`src/rtl/mem_arbiter_if.sv`:
```
// Purpose: bundles the two requester ports, the data-memory bus and the
//          status outputs of mem_arbiter into one interface.
// Ports (signals):
//   requester N (N=0,1): reqN, weN, addrN, wdataN -> arbiter; ackN, rdataN <- arbiter
//   memory bus: address, write_data, MemRead, MemWrite from arbiter; read_data to arbiter
//   status: busy, cnt0, cnt1 from arbiter
// Modports: slave = arbiter view, master = environment (requesters + memory) view.
`timescale 1ns/1ps

interface mem_arbiter_if #(
    parameter int unsigned DATA_W = 32,
    parameter int unsigned ADDR_W = 32
);
    logic              req0;
    logic              we0;
    logic [ADDR_W-1:0] addr0;
    logic [DATA_W-1:0] wdata0;
    logic              ack0;
    logic [DATA_W-1:0] rdata0;

    logic              req1;
    logic              we1;
    logic [ADDR_W-1:0] addr1;
    logic [DATA_W-1:0] wdata1;
    logic              ack1;
    logic [DATA_W-1:0] rdata1;

    logic [ADDR_W-1:0] address;
    logic [DATA_W-1:0] write_data;
    logic              MemRead;
    logic              MemWrite;
    logic [DATA_W-1:0] read_data;

    logic              busy;
    logic [7:0]        cnt0;
    logic [7:0]        cnt1;

    modport slave (
        input  req0, we0, addr0, wdata0,
        input  req1, we1, addr1, wdata1,
        input  read_data,
        output ack0, rdata0, ack1, rdata1,
        output address, write_data, MemRead, MemWrite,
        output busy, cnt0, cnt1
    );

    modport master (
        output req0, we0, addr0, wdata0,
        output req1, we1, addr1, wdata1,
        output read_data,
        input  ack0, rdata0, ack1, rdata1,
        input  address, write_data, MemRead, MemWrite,
        input  busy, cnt0, cnt1
    );
endinterface

```
`src/rtl/mem_arbiter.sv`:
```
// Purpose: two-port round-robin arbiter in front of a single-ported data memory.
//          Each transaction takes IDLE -> ACCESS -> DONE: the request is latched
//          at edge k, the memory is driven for one cycle, and the winner's ack
//          pulses during cycle k+2.
// Ports:
//   CLK  - clock, all state changes on the rising edge
//   RST  - asynchronous active-high reset
//   bus  - mem_arbiter_if.slave: requester ports 0/1, memory bus, busy, cnt0/cnt1
`timescale 1ns/1ps

module mem_arbiter #(
    parameter int unsigned DATA_W = 32,
    parameter int unsigned ADDR_W = 32
) (
    input  logic         CLK,
    input  logic         RST,
    mem_arbiter_if.slave bus
);
    localparam int unsigned CNT_W   = 8;
    localparam logic [CNT_W-1:0] CNT_MAX = CNT_W'(255);

    typedef enum logic [1:0] {
        IDLE   = 2'd0,
        ACCESS = 2'd1,
        DONE   = 2'd2
    } state_t;

    state_t            state_q, state_d;
    logic              last_q, last_d;     // port granted most recently
    logic              win_q, win_d;       // port owning the current transaction
    logic              we_q, we_d;
    logic [ADDR_W-1:0] address_q, address_d;
    logic [DATA_W-1:0] write_data_q, write_data_d;
    logic              mem_read_q, mem_read_d;
    logic              mem_write_q, mem_write_d;
    logic              ack0_q, ack0_d;
    logic              ack1_q, ack1_d;
    logic [DATA_W-1:0] rdata0_q, rdata0_d;
    logic [DATA_W-1:0] rdata1_q, rdata1_d;
    logic [CNT_W-1:0]  cnt0_q, cnt0_d;
    logic [CNT_W-1:0]  cnt1_q, cnt1_d;
    logic              busy_q, busy_d;
    logic              grant_c;            // winner of the current IDLE arbitration
    logic              sel_we_c;

    // Next-state and next-output logic
    always_comb begin
        state_d      = state_q;
        last_d       = last_q;
        win_d        = win_q;
        we_d         = we_q;
        address_d    = '0;
        write_data_d = '0;
        mem_read_d   = 1'b0;
        mem_write_d  = 1'b0;
        ack0_d       = 1'b0;
        ack1_d       = 1'b0;
        rdata0_d     = rdata0_q;
        rdata1_d     = rdata1_q;
        cnt0_d       = cnt0_q;
        cnt1_d       = cnt1_q;
        // On a tie the port that did not win last time gets the grant
        grant_c      = (bus.req0 && bus.req1) ? ~last_q : bus.req1;
        sel_we_c     = grant_c ? bus.we1 : bus.we0;

        case (state_q)
            IDLE: begin
                if (bus.req0 || bus.req1) begin
                    state_d      = ACCESS;
                    last_d       = grant_c;
                    win_d        = grant_c;
                    we_d         = sel_we_c;
                    address_d    = grant_c ? bus.addr1  : bus.addr0;
                    write_data_d = grant_c ? bus.wdata1 : bus.wdata0;
                    mem_write_d  = sel_we_c;
                    mem_read_d   = ~sel_we_c;
                end
            end
            ACCESS: begin
                state_d = DONE;
                if (win_q) begin
                    ack1_d = 1'b1;
                    if (!we_q) rdata1_d = bus.read_data;
                    if (cnt1_q != CNT_MAX) cnt1_d = cnt1_q + CNT_W'(1);
                end else begin
                    ack0_d = 1'b1;
                    if (!we_q) rdata0_d = bus.read_data;
                    if (cnt0_q != CNT_MAX) cnt0_d = cnt0_q + CNT_W'(1);
                end
            end
            DONE: begin
                state_d = IDLE;
            end
            default: begin
                state_d = IDLE;
            end
        endcase

        busy_d = (state_d != IDLE);
    end

    // State and output registers; reset clears MemWrite at once so an
    // interrupted write never reaches the memory edge
    always_ff @(posedge CLK or posedge RST) begin
        if (RST) begin
            state_q      <= IDLE;
            last_q       <= 1'b1;
            win_q        <= 1'b0;
            we_q         <= 1'b0;
            address_q    <= '0;
            write_data_q <= '0;
            mem_read_q   <= 1'b0;
            mem_write_q  <= 1'b0;
            ack0_q       <= 1'b0;
            ack1_q       <= 1'b0;
            rdata0_q     <= '0;
            rdata1_q     <= '0;
            cnt0_q       <= '0;
            cnt1_q       <= '0;
            busy_q       <= 1'b0;
        end else begin
            state_q      <= state_d;
            last_q       <= last_d;
            win_q        <= win_d;
            we_q         <= we_d;
            address_q    <= address_d;
            write_data_q <= write_data_d;
            mem_read_q   <= mem_read_d;
            mem_write_q  <= mem_write_d;
            ack0_q       <= ack0_d;
            ack1_q       <= ack1_d;
            rdata0_q     <= rdata0_d;
            rdata1_q     <= rdata1_d;
            cnt0_q       <= cnt0_d;
            cnt1_q       <= cnt1_d;
            busy_q       <= busy_d;
        end
    end

    assign bus.address    = address_q;
    assign bus.write_data = write_data_q;
    assign bus.MemRead    = mem_read_q;
    assign bus.MemWrite   = mem_write_q;
    assign bus.ack0       = ack0_q;
    assign bus.ack1       = ack1_q;
    assign bus.rdata0     = rdata0_q;
    assign bus.rdata1     = rdata1_q;
    assign bus.cnt0       = cnt0_q;
    assign bus.cnt1       = cnt1_q;
    assign bus.busy       = busy_q;
endmodule

```
`src/flat_wrapper.sv`:
```
// flat-port wrapper written by rule: the top's interface ports become plain ports
module mem_arbiter_flat 
#(
    parameter int unsigned DATA_W = 32,
    parameter int unsigned ADDR_W = 32
)
  (CLK, RST, bus_req0, bus_we0, bus_addr0, bus_wdata0, bus_req1, bus_we1, bus_addr1, bus_wdata1, bus_read_data, bus_ack0, bus_rdata0, bus_ack1, bus_rdata1, bus_address, bus_write_data, bus_MemRead, bus_MemWrite, bus_busy, bus_cnt0, bus_cnt1);
  mem_arbiter_if #(.DATA_W(DATA_W), .ADDR_W(ADDR_W)) bus_i ();
  input  logic CLK;
  input  logic RST;
  input wire logic [$bits(bus_i.req0)-1:0] bus_req0;
  input wire logic [$bits(bus_i.we0)-1:0] bus_we0;
  input wire logic [$bits(bus_i.addr0)-1:0] bus_addr0;
  input wire logic [$bits(bus_i.wdata0)-1:0] bus_wdata0;
  input wire logic [$bits(bus_i.req1)-1:0] bus_req1;
  input wire logic [$bits(bus_i.we1)-1:0] bus_we1;
  input wire logic [$bits(bus_i.addr1)-1:0] bus_addr1;
  input wire logic [$bits(bus_i.wdata1)-1:0] bus_wdata1;
  input wire logic [$bits(bus_i.read_data)-1:0] bus_read_data;
  output wire logic [$bits(bus_i.ack0)-1:0] bus_ack0;
  output wire logic [$bits(bus_i.rdata0)-1:0] bus_rdata0;
  output wire logic [$bits(bus_i.ack1)-1:0] bus_ack1;
  output wire logic [$bits(bus_i.rdata1)-1:0] bus_rdata1;
  output wire logic [$bits(bus_i.address)-1:0] bus_address;
  output wire logic [$bits(bus_i.write_data)-1:0] bus_write_data;
  output wire logic [$bits(bus_i.MemRead)-1:0] bus_MemRead;
  output wire logic [$bits(bus_i.MemWrite)-1:0] bus_MemWrite;
  output wire logic [$bits(bus_i.busy)-1:0] bus_busy;
  output wire logic [$bits(bus_i.cnt0)-1:0] bus_cnt0;
  output wire logic [$bits(bus_i.cnt1)-1:0] bus_cnt1;
  assign bus_i.req0 = bus_req0;
  assign bus_i.we0 = bus_we0;
  assign bus_i.addr0 = bus_addr0;
  assign bus_i.wdata0 = bus_wdata0;
  assign bus_i.req1 = bus_req1;
  assign bus_i.we1 = bus_we1;
  assign bus_i.addr1 = bus_addr1;
  assign bus_i.wdata1 = bus_wdata1;
  assign bus_i.read_data = bus_read_data;
  assign bus_ack0 = bus_i.ack0;
  assign bus_rdata0 = bus_i.rdata0;
  assign bus_ack1 = bus_i.ack1;
  assign bus_rdata1 = bus_i.rdata1;
  assign bus_address = bus_i.address;
  assign bus_write_data = bus_i.write_data;
  assign bus_MemRead = bus_i.MemRead;
  assign bus_MemWrite = bus_i.MemWrite;
  assign bus_busy = bus_i.busy;
  assign bus_cnt0 = bus_i.cnt0;
  assign bus_cnt1 = bus_i.cnt1;
  mem_arbiter #(.DATA_W(DATA_W), .ADDR_W(ADDR_W)) u_core (.CLK(CLK), .RST(RST), .bus(bus_i));
endmodule
```
`config.mk`:
```
export PLATFORM = asap7
export DESIGN_NAME = mem_arbiter_flat
export DESIGN_NICKNAME = d
export VERILOG_FILES = /design/src/rtl/mem_arbiter_if.sv /design/src/rtl/mem_arbiter.sv /design/src/flat_wrapper.sv
export SDC_FILE = /design/constraint.sdc
export NUM_CORES = 1
export LEC_CHECK = 0
export BUFFER_PORTS_ARGS = -buffer_cell BUFx2_ASAP7_75t_R
export CAP_MARGIN = 10
export CORE_MARGIN = 2.5
export CORE_UTILIZATION = 33
export CORNER = BC
export DETAILED_ROUTE_END_ITERATION = 10
export MAX_ROUTING_LAYER = M5
export PLACE_DENSITY = 0.64
export SLEW_MARGIN = 5
export SYNTH_ARGS = -nofsm -noshare
export SYNTH_HDL_FRONTEND = slang
export SYNTH_SLANG_ARGS = --single-unit
```
`constraint.sdc`:
```
# times in ps, capacitances in fF
create_clock -name CLK -period 820 [get_ports CLK]
set_input_delay 41 -clock CLK [delete_from_list [all_inputs] [get_ports CLK]]
set_output_delay 41 -clock CLK [all_outputs]
set_load 2 [all_outputs]
```
==> metrics, run 1 <==
Seq/Total Area, Yosys=0.554; Min Clock Period, post-route=275 ps; Worst Hold Class=in -> async; synthesized flop and latch total=154; Pwr Density=9390 mW/mm^2; Sequential Power Share=0.359; slowest CP cell=DFFASRHQNx1; first-pass GRT wire length=4500 um; cells after synthesis=739; NetSw=0.485 mW; vias in the first global route=7436; Congestion Overflow GR=0; post-CTS setup buffer count=0; drt initial violations=100; Vert. Die Dim=22.9 um; maximum buffer depth of the clock tree=2; mapped cell area=105 um^2; Post-Route WL=around 3000 um; clock power share=0.200; share of cells above drive strength 1=0.554; number of nets with antenna violations after detailed routing=0; FMAX=3.64 GHz; Ant. Diodes=0; gr usage total=0.0904; crit share post-route=0.335; Clock Tree Root=BUFx4; CTS Buf Count=17; # resized after CTS=0; CTS sink cnt=154; DRC Markers=0; Tightest Pin Transition=roughly 270 ps; Vias=7897; worst vdd ir=1.95 mV; Setup WS pre-CTS=580 ps; Final WS setup=545 ps; WS Path Type=reg -> reg; R2R depth=5; Worst-Skew Late Latency=62 ps; Routability Congestion=0.602; Crit path arrival time=~320 ps; Clock Pin Slew Worst Setup and Hold Paths=13 ps; combinational share of power=0.441; core area=313 um^2; mean post-synth cell area=0.142 um^2; DP HPWL=2370 um; Crit path required time=867 ps; sw frac=0.351; final setup violation count=0; CP max stage delay=49 ps; area share of the largest cell type after synthesis=0.554; CTS H-tree depth=4; max-cap viol count=0; largest area contributor in the netlist=DFFASRHQNx1; RSZ-0062 raised after global routing=false; Hold Slack=approximately 2.6 ps; Starting Density=0.337; post-DR wirelength/cell=2.18 um; crit end category=flip-flop; setup_tns=0 ps; I/O Pins=between 300 and 400; Row Count=65; P_int=~0.9 mW; status=finished, final reports clean; Max-Slew Margin vs Limit=0.144; Die ar.=523 um^2; Final Skew=~3.6 ps; final-report hold violation count=0; I/O Buffers=314; Total Nets Final=1430; Worst setup SP type=flip-flop; largest net degree at the start of global routing=86; Yosys Warn Count=1; die span in x=roughly 23 um; P_leak=between 70 and 80 nW; vias per cell=5.61; CTS tree=done; worst path cell trace=INVx1 > OR4x2 > BUFx3 > NAND2x1 > OA21x2; CP max FO=64; Syn-to-layout area delta=39.8%; top cells by area, synth=DFFASRHQNx1 55%, OA21x2 13%, AND2x2 11%; max-slew violation count=0; distinct cell type count after synthesis=23; drt pass-1 iters=4
final timing paths:
path | from | end | slack (ps)
min | RST | u_core.bus.cnt1[6] | 3
min in group CLK | bus_wdata1[13] | u_core.bus.write_data[13] | 4
max reg2reg | u_core.state_q[1] | u_core.bus.rdata1[0] | 545
min reg2reg | u_core.bus.cnt0[7] | u_core.bus.cnt0[7] | 40
max | u_core.state_q[1] | u_core.bus.rdata1[0] | 545
max in group asynchronous | RST | u_core.bus.write_data[21] | 672
synth_stat cells:
cell and count:
AND2x2 134, AND3x1 2, AO21x1 1, AOI21x1 4, AOI22x1 1, BUFx2 27, BUFx3 9, BUFx6f 3
DFFASRHQNx1 154, INVx1 159, NAND2x1 68, NOR2x1 5, NOR3x1 2, OA211x2 2, OA21x2 134, OAI21x1 5
OR2x2 4, OR3x1 9, OR4x1 9, OR4x2 1, OR5x1 1, TIEHIx1 1, XNOR2x2 4
what timing repair did:
| item | CTS | global route |
|---|---|---|
| hold buffers | 36 | 38 |
| endpoints found under the hold margin | 68 | 24 |
| endpoints found under the setup margin | 0 | 0 |
final cells by class:
type,instances,area [um^2]
clock inverters,12,1.82
inverters,159,6.98
fillers,1619,165
multi-input cells,386,36.8
clock buffers,20,4.07
flip-flops and latches,154,58.4
repair buffers,392,28.7
tie cells,154,6.74
well taps,130,3.79
layout by cell type, fill, tap and decap left out:
master / instances
CKINVDCx5p33: 3
INVx4: 2
AOI21x1: 4
OA211x2: 2
DFFASRHQNx1: 154
OR4x2: 3
BUFx6f: 1
AND2x2: 134
AOI22x1: 1
BUFx2: 388
INVx1: 158
OAI21x1: 5
NOR3x1: 2
BUFx3: 3
XNOR2x2: 4
OR4x1: 7
NAND2x1: 68
AND3x1: 1
OR5x1: 1
TIEHIx1: 154
BUFx12: 3
NOR2x1: 5
OR2x2: 4
OR3x1: 9
BUFx10: 16
OA21x2: 134
BUFx4: 1
INVx3: 2
INVx5: 6
AND3x2: 1
AO21x1: 1
cells by family after synthesis:
group	Yosys count	share of synthesized area
flip-flops	154	0.554
buffers and inverters	198	0.0964
XOR/XNOR	4	0.00609
other	1	0.000415
AND/OR/NAND/NOR	235	0.198
AO/OA/AOI/OAI	147	0.144
critical path: cells and delay by family, from the launching register on:
family          cells  cell delay, ps
simple gates        2              66
buf+inv             2              50
flops               1              49
compound gates      1              20
stage by stage:
step	utilization	area, um^2	total power, mW	std cells
floorplan	-	112	0.915	892
global placement	0.435	136	1.10	1301
detailed placement	0.435	136	1.10	1301
CTS	0.462	144	1.38	1369
global route	0.471	147	1.44	1407
finish	0.471	147	1.38	1407
power groups by stage:
| stage | clock network (mW) | registers [mW] | logic (mW) |
|---|---|---|---|
| after global routing | 0.290 | 0.503 | 0.647 |
| after detailed placement | 0 | 0.502 | 0.599 |
| after global placement | 0 | 0.502 | 0.595 |
| after CTS | 0.282 | 0.497 | 0.605 |
| final | 0.276 | 0.496 | 0.610 |
| after floorplan | 0 | 0.493 | 0.422 |
metal layers:
metal  GRT usage  wire length, um
M2         0.140             1100
M3         0.110             1170
M4        0.0774              662
M5        0.0215              136
M6             -                0
M7             -                0
flip-flops by register name, summed over array words and instances (netlist names), 2 cells and up:
name and count:
u_core.bus.address 32, u_core.bus.rdata0 32, u_core.bus.rdata1 32, u_core.bus.write_data 32, u_core.bus.cnt0 8, u_core.bus.cnt1 8
u_core.state_q 2
Note: power is estimated with default switching activity, not from simulation.
==> inputs of run 2 (changes only) <==
Settings changed: PLACE_DENSITY 0.64 to 0.66.
Clock period 820 ps to 225 ps, I/O delays scaled along.
==> run 2 against run 1 <==
  * Critical path depth is 1 higher
  * Critical endpoint is now u_core.bus.write_data[19]
  * Die area stayed put
  * Design area is 25% higher
  * Fmax is 24% higher
==> metrics, run 2 (same netlist as run 1, synthesis figures left out) <==
Congestion Overflow GR=0 (unchanged); crit share post-route=0.982 (was 0.335); status=finished, final reports clean (unchanged); final setup violation count=0 (unchanged); WL M2=1300 um (was 1100 um); Worst-Skew Late Latency=62 ps (about the same); Multi-input gate area=36.8 um^2 (unchanged); max-cap viol count=0 (unchanged); vias per cell=5.63 (was 5.61); M3 wire length=1760 um (was 1170 um); CTS Buf Count=17 (unchanged); CTS sink cnt=154 (unchanged); CTS H-tree depth=4 (unchanged); gr usage total=0.101 (was 0.0904); Tightest Pin Transition=132 ps (was 274 ps); most common cell after layout, fill and taps aside=BUFx2 (unchanged); Ant. Diodes=0 (unchanged); Min Clock Period, post-route=221 ps (was 275 ps); Pwr Density=30400 mW/mm^2 (was 9390 mW/mm^2); Total Nets Final=1929 (was 1430); Vias=10718 (was 7897); Syn-to-layout area delta=74.8% (was 39.8%); Worst Hold Class=in -> async (unchanged); core area=313 um^2 (unchanged); Routed M4 length=727 um (was 662 um); setup_tns=0 ps (unchanged); final-report hold violation count=0 (unchanged); number of nets with antenna violations after detailed routing=0 (unchanged); share of cells above drive strength 1=0.679 (was 0.554); Crit path required time=272 ps (was 867 ps); DP HPWL=2510 um (was 2370 um); first-pass GRT wire length=5050 um (was 4500 um); CP max FO=64 (unchanged); Max-Slew Margin vs Limit=0.588 (was 0.144); Final Skew=3.89 ps (was 3.60 ps); crit end category=flip-flop (unchanged); P_leak=98.1 nW (was 73.8 nW); Core Util, Final=0.589 (was 0.471); die span in x=22.9 um (unchanged); Worst setup SP type=flip-flop (unchanged); Crit path arrival time=268 ps (was 321 ps); Hold Slack=4.49 ps (was 2.58 ps); drt initial violations=203 (was 100); maximum buffer depth of the clock tree=2 (unchanged); I/O Pins=315 (unchanged); Worst R2R Setup Slack=4 ps (was 545 ps); I/O Buffers=314 (unchanged); largest net degree at the start of global routing=65 (was 86); DRC Markers=0 (unchanged); Row Count=65 (unchanged); Vert. Die Dim=22.9 um (unchanged); CTS tree=done (unchanged); FMAX=4.52 GHz (was 3.64 GHz); Post-Route WL=3920 um (was 3070 um); post-DR wirelength/cell=2.06 um (was 2.18 um); Clock Tree Root=BUFx4 (unchanged); Post-Place Cell Area=138 um^2 (was 136 um^2); max-slew violation count=0 (unchanged); worst vdd ir=7.81 mV (was 1.95 mV); Routability Congestion=0.588 (was 0.602); final instance area=184 um^2 (was 147 um^2); drt pass-1 iters=3 (was 4); Die ar.=523 um^2 (unchanged); most frequent cells in the layout=872 x BUFx2, 158 x INVx1, 154 x DFFASRHQNx1, 154 x TIEHIx1 (was 388 x BUFx2, 158 x INVx1, 154 x DFFASRHQNx1, 154 x TIEHIx1); Setup WS pre-CTS=32.0 ps (was 580 ps); WS Path Type=reg -> reg (unchanged); Clock Pin Slew Worst Setup and Hold Paths=12 ps (was 13 ps); vias in the first global route=8773 (was 7436); Layout fillers=1388 (was 1619); Final WS setup=3.98 ps (was 545 ps); Register Area=58.4 um^2 (unchanged); Starting Density=0.337 (unchanged); RSZ-0062 raised after global routing=false (unchanged)
## run 2: area by class of cell
class | instances | area share
inverters | 159 | 0.0379
flip-flops and latches | 154 | 0.317
well taps | 130 | 0.0206
repair buffers | 891 | 0.358
multi-input cells | 386 | 0.200
tie cells | 154 | 0.0366
clock inverters | 7 | 0.00325
clock buffers | 24 | 0.0269
## run 2: critical path: stages (launching register included)
cell         delay, ps
DFFASRHQNx1         54
OAI21x1             20
BUFx6f              23
AND2x2              29
BUFx2               14
OA21x2              14
BUFx2               12
## run 2: worst paths after layout
kind,start,cells past startpoint,endpoint
min in group CLK,bus_we1,6,u_core.bus.MemRead
setup reg to reg,u_core.last_q,6,u_core.bus.write_data[19]
max in group asynchronous,RST,7,u_core.bus.rdata1[17]
hold reg to reg,u_core.bus.cnt1[7],1,u_core.bus.cnt1[7]
setup / recovery,u_core.last_q,6,u_core.bus.write_data[19]
hold / removal,RST,6,u_core.last_q
## run 2: through the flow
step                      cells  total power [mW]
after CTS                  1620              5.38
after detailed placement   1316              4.03
final                      1905              5.59
after global placement     1316              4.01
after global routing       1905              5.78
after floorplan             892              3.33
## run 2: power breakdown
part | leakage (nW) | switching (mW) | internal [mW] | total, mW
Clock | 5.17 | 0.425 | 0.635 | 1.06
Sequential | 17.5 | 0.286 | 1.53 | 1.82
Combinational | 75.5 | 1.20 | 1.51 | 2.72
Total | 98.1 | 1.91 | 3.68 | 5.59
## run 2: routing by layer
metal / share of wire / vias up / GRT usage
M3: 0.45 / 872 / 0.137
M5: 0.033 / 0 / 0.0229
M4: 0.19 / 121 / 0.0788
M1: - / 4108 / -
M7: 0 / - / -
M2: 0.33 / 5617 / 0.147
M6: 0 / 0 / -
## run 2: what timing repair did
item,in CTS,in global routing
resized for setup,0,0
setup buffers,0,0
hold buffers,273,285
endpoints found under the hold margin,168,67
==> inputs of run 3 (changes only) <==
Settings changed: PLACE_DENSITY 0.66 to default, PLACE_DENSITY_LB_ADDON from default to 0.2.
==> run 3 against run 2 <==
  * Non-clock buffer count unchanged
  * Combinational power about the same
  * Register-to-register slack improved by 3 ps
  * First-iteration DRC count decreased by 32%
  * Wire length decreased by 3.2%
  * Setup slack improved by 2.7 ps
  * Sequential cell count unchanged
  * Sequential power about the same
  * Clock power decreased by 9.9%
  * Count of clock-buffer cells in the layout decreased by 3
==> metrics, run 3 (same netlist as run 1, synthesis figures left out) <==
status=finished, final reports clean (unchanged); drt pass-1 iters=4 (was 3); Total Nets Final=1929 (unchanged); P_leak=96.9 nW (was 98.1 nW); CP max stage delay=48 ps (was 54 ps); share of cells above drive strength 1=0.679 (about the same); number of nets with antenna violations after detailed routing=0 (unchanged); Layout fillers=1515 (was 1388); Multi-input gate area=36.8 um^2 (unchanged); gr usage total=0.0985 (was 0.101); Syn-to-layout area delta=74.3% (was 74.8%); CTS sink cnt=154 (unchanged); # resized after CTS=0 (unchanged); Starting Density=0.337 (unchanged); Pwr Density=29700 mW/mm^2 (was 30400 mW/mm^2); Vert. Die Dim=22.9 um (unchanged); DP HPWL=2500 um (was 2510 um); CTS H-tree depth=4 (unchanged); Worst setup SP type=flip-flop (unchanged); Worst R2R Setup Slack=7 ps (was 4 ps); NetSw=1.90 mW (was 1.91 mW); Crit path arrival time=267 ps (was 268 ps); final setup violation count=0 (unchanged); most frequent cells in the layout=871 x BUFx2, 158 x INVx1, 154 x DFFASRHQNx1, 154 x TIEHIx1 (was 872 x BUFx2, 158 x INVx1, 154 x DFFASRHQNx1, 154 x TIEHIx1); Register Area=58.4 um^2 (unchanged); maximum buffer depth of the clock tree=2 (unchanged); crit end category=flip-flop (unchanged); DRC Markers=0 (unchanged); WS Path Type=reg -> reg (unchanged); drt initial violations=138 (was 203); vias per cell=5.50 (was 5.63); setup_tns=0 ps (unchanged); Hold Crit Depth=4; Crit path required time=273 ps (was 272 ps); slowest CP cell=DFFASRHQNx1 (unchanged); FMAX=4.58 GHz (was 4.52 GHz); vias in the first global route=8659 (was 8773); most common cell after layout, fill and taps aside=BUFx2 (unchanged); post-DR wirelength/cell=1.99 um (was 2.06 um); final-report hold violation count=0 (unchanged); Worst Hold Class=in -> reg (was in -> async); worst path cell trace=INVx1 > OR4x2 > BUFx6f > NAND2x1 > OA21x2 > BUFx2 (was OAI21x1 > BUFx6f > AND2x2 > BUFx2 > OA21x2 > BUFx2); CTS Buf Count=17 (unchanged); max-slew violation count=0 (unchanged); crit share post-route=0.970 (was 0.982); CP max FO=40 (was 64); Power, Total=5.45 mW (was 5.59 mW); I/O Pins=315 (unchanged); Final Skew=3.47 ps (was 3.89 ps); Worst-Skew Late Latency=62 ps (about the same); clock power share=0.175 (was 0.190); post-CTS setup buffer count=0 (unchanged); CTS Hold Bufs=273 (unchanged); Max-Slew Margin vs Limit=0.619 (was 0.588); Min Clock Period, post-route=218 ps (was 221 ps); Routability Congestion=0.584 (was 0.588); Clock Tree Root=BUFx4 (unchanged); Hold Slack=1.95 ps (was 4.49 ps); first-pass GRT wire length=4930 um (was 5050 um); Tightest Pin Transition=122 ps (was 132 ps); I/O Buffers=314 (unchanged); Clock Pin Slew Worst Setup and Hold Paths=13 ps (was 12 ps); Row Count=65 (unchanged); RSZ-0062 raised after global routing=false (unchanged); die span in x=22.9 um (unchanged); Post-Route WL=3790 um (was 3920 um); CTS tree=done (unchanged); Vias=10491 (was 10718); worst vdd ir=8.38 mV (was 7.81 mV); Sequential Power Share=0.331 (was 0.325); Congestion Overflow GR=0 (unchanged); combinational share of power=0.494 (was 0.486); Ant. Diodes=0 (unchanged); largest net degree at the start of global routing=41 (was 65); P_int=3.56 mW (was 3.68 mW); max-cap viol count=0 (unchanged); core area=313 um^2 (unchanged); R2R depth=6 (unchanged); sw frac=0.348 (was 0.342); Die ar.=523 um^2 (unchanged)
==> run 3: area by class of cell <==
type / instances / share of cell area
Clock buffer: 21 / 0.0216
Clock inverter: 11 / 0.00659
Inverter: 159 / 0.0380
Multi-Input combinational cell: 386 / 0.200
Sequential cell: 154 / 0.318
Tap cell: 130 / 0.0207
Tie cell: 154 / 0.0367
Timing Repair Buffer: 891 / 0.358
==> run 3: worst paths after layout <==
check / startpoint / end
setup / recovery: u_core.state_q[1] / u_core.bus.rdata1[6]
hold / removal: bus_req1 / u_core.win_q
setup reg to reg: u_core.state_q[1] / u_core.bus.rdata1[6]
hold reg to reg: u_core.bus.cnt1[7] / u_core.bus.cnt1[7]
max in group asynchronous: RST / u_core.bus.write_data[20]
min in group asynchronous: RST / u_core.bus.write_data[17]
==> run 3: routing by layer <==
metal | GRT usage | part of all wire | up-vias | wire length [um]
M7 | - | 0 | - | 0
M6 | - | 0 | 0 | 0
M5 | 0.0279 | 0.042 | 0 | 161
M4 | 0.0729 | 0.19 | 143 | 707
M3 | 0.135 | 0.44 | 842 | 1680
M2 | 0.141 | 0.33 | 5397 | 1240
M1 | - | - | 4109 | -
==> run 3: through the flow <==
stage / area (um^2) / util / std cells / setup slack, ps
2_1_floorplan: 112 / - / 892 / 11.0
3_5_place_dp: 138 / 0.441 / 1318 / 29.5
6_report: 184 / 0.587 / 1906 / 6.65
3_3_place_gp: 138 / 0.441 / 1318 / 31.5
4_1_cts: 163 / 0.521 / 1623 / 14.9
5_1_grt: 184 / 0.587 / 1906 / 4.57
==> run 3: critical path: cells and delay by family, from the launching register on <==
kind            cells  cell delay (ps)
simple gates        2               56
buf+inv             3               56
flops               1               48
compound gates      1               18
==> run 3: power by group through the flow <==
stage	combinational [mW]	sequential, mW	clock (mW)
3_5_place_dp	2.20	1.82	0
5_1_grt	2.83	1.83	1.00
4_1_cts	2.49	1.80	0.970
3_3_place_gp	2.19	1.83	0
6_report	2.69	1.81	0.955
2_1_floorplan	1.54	1.79	0
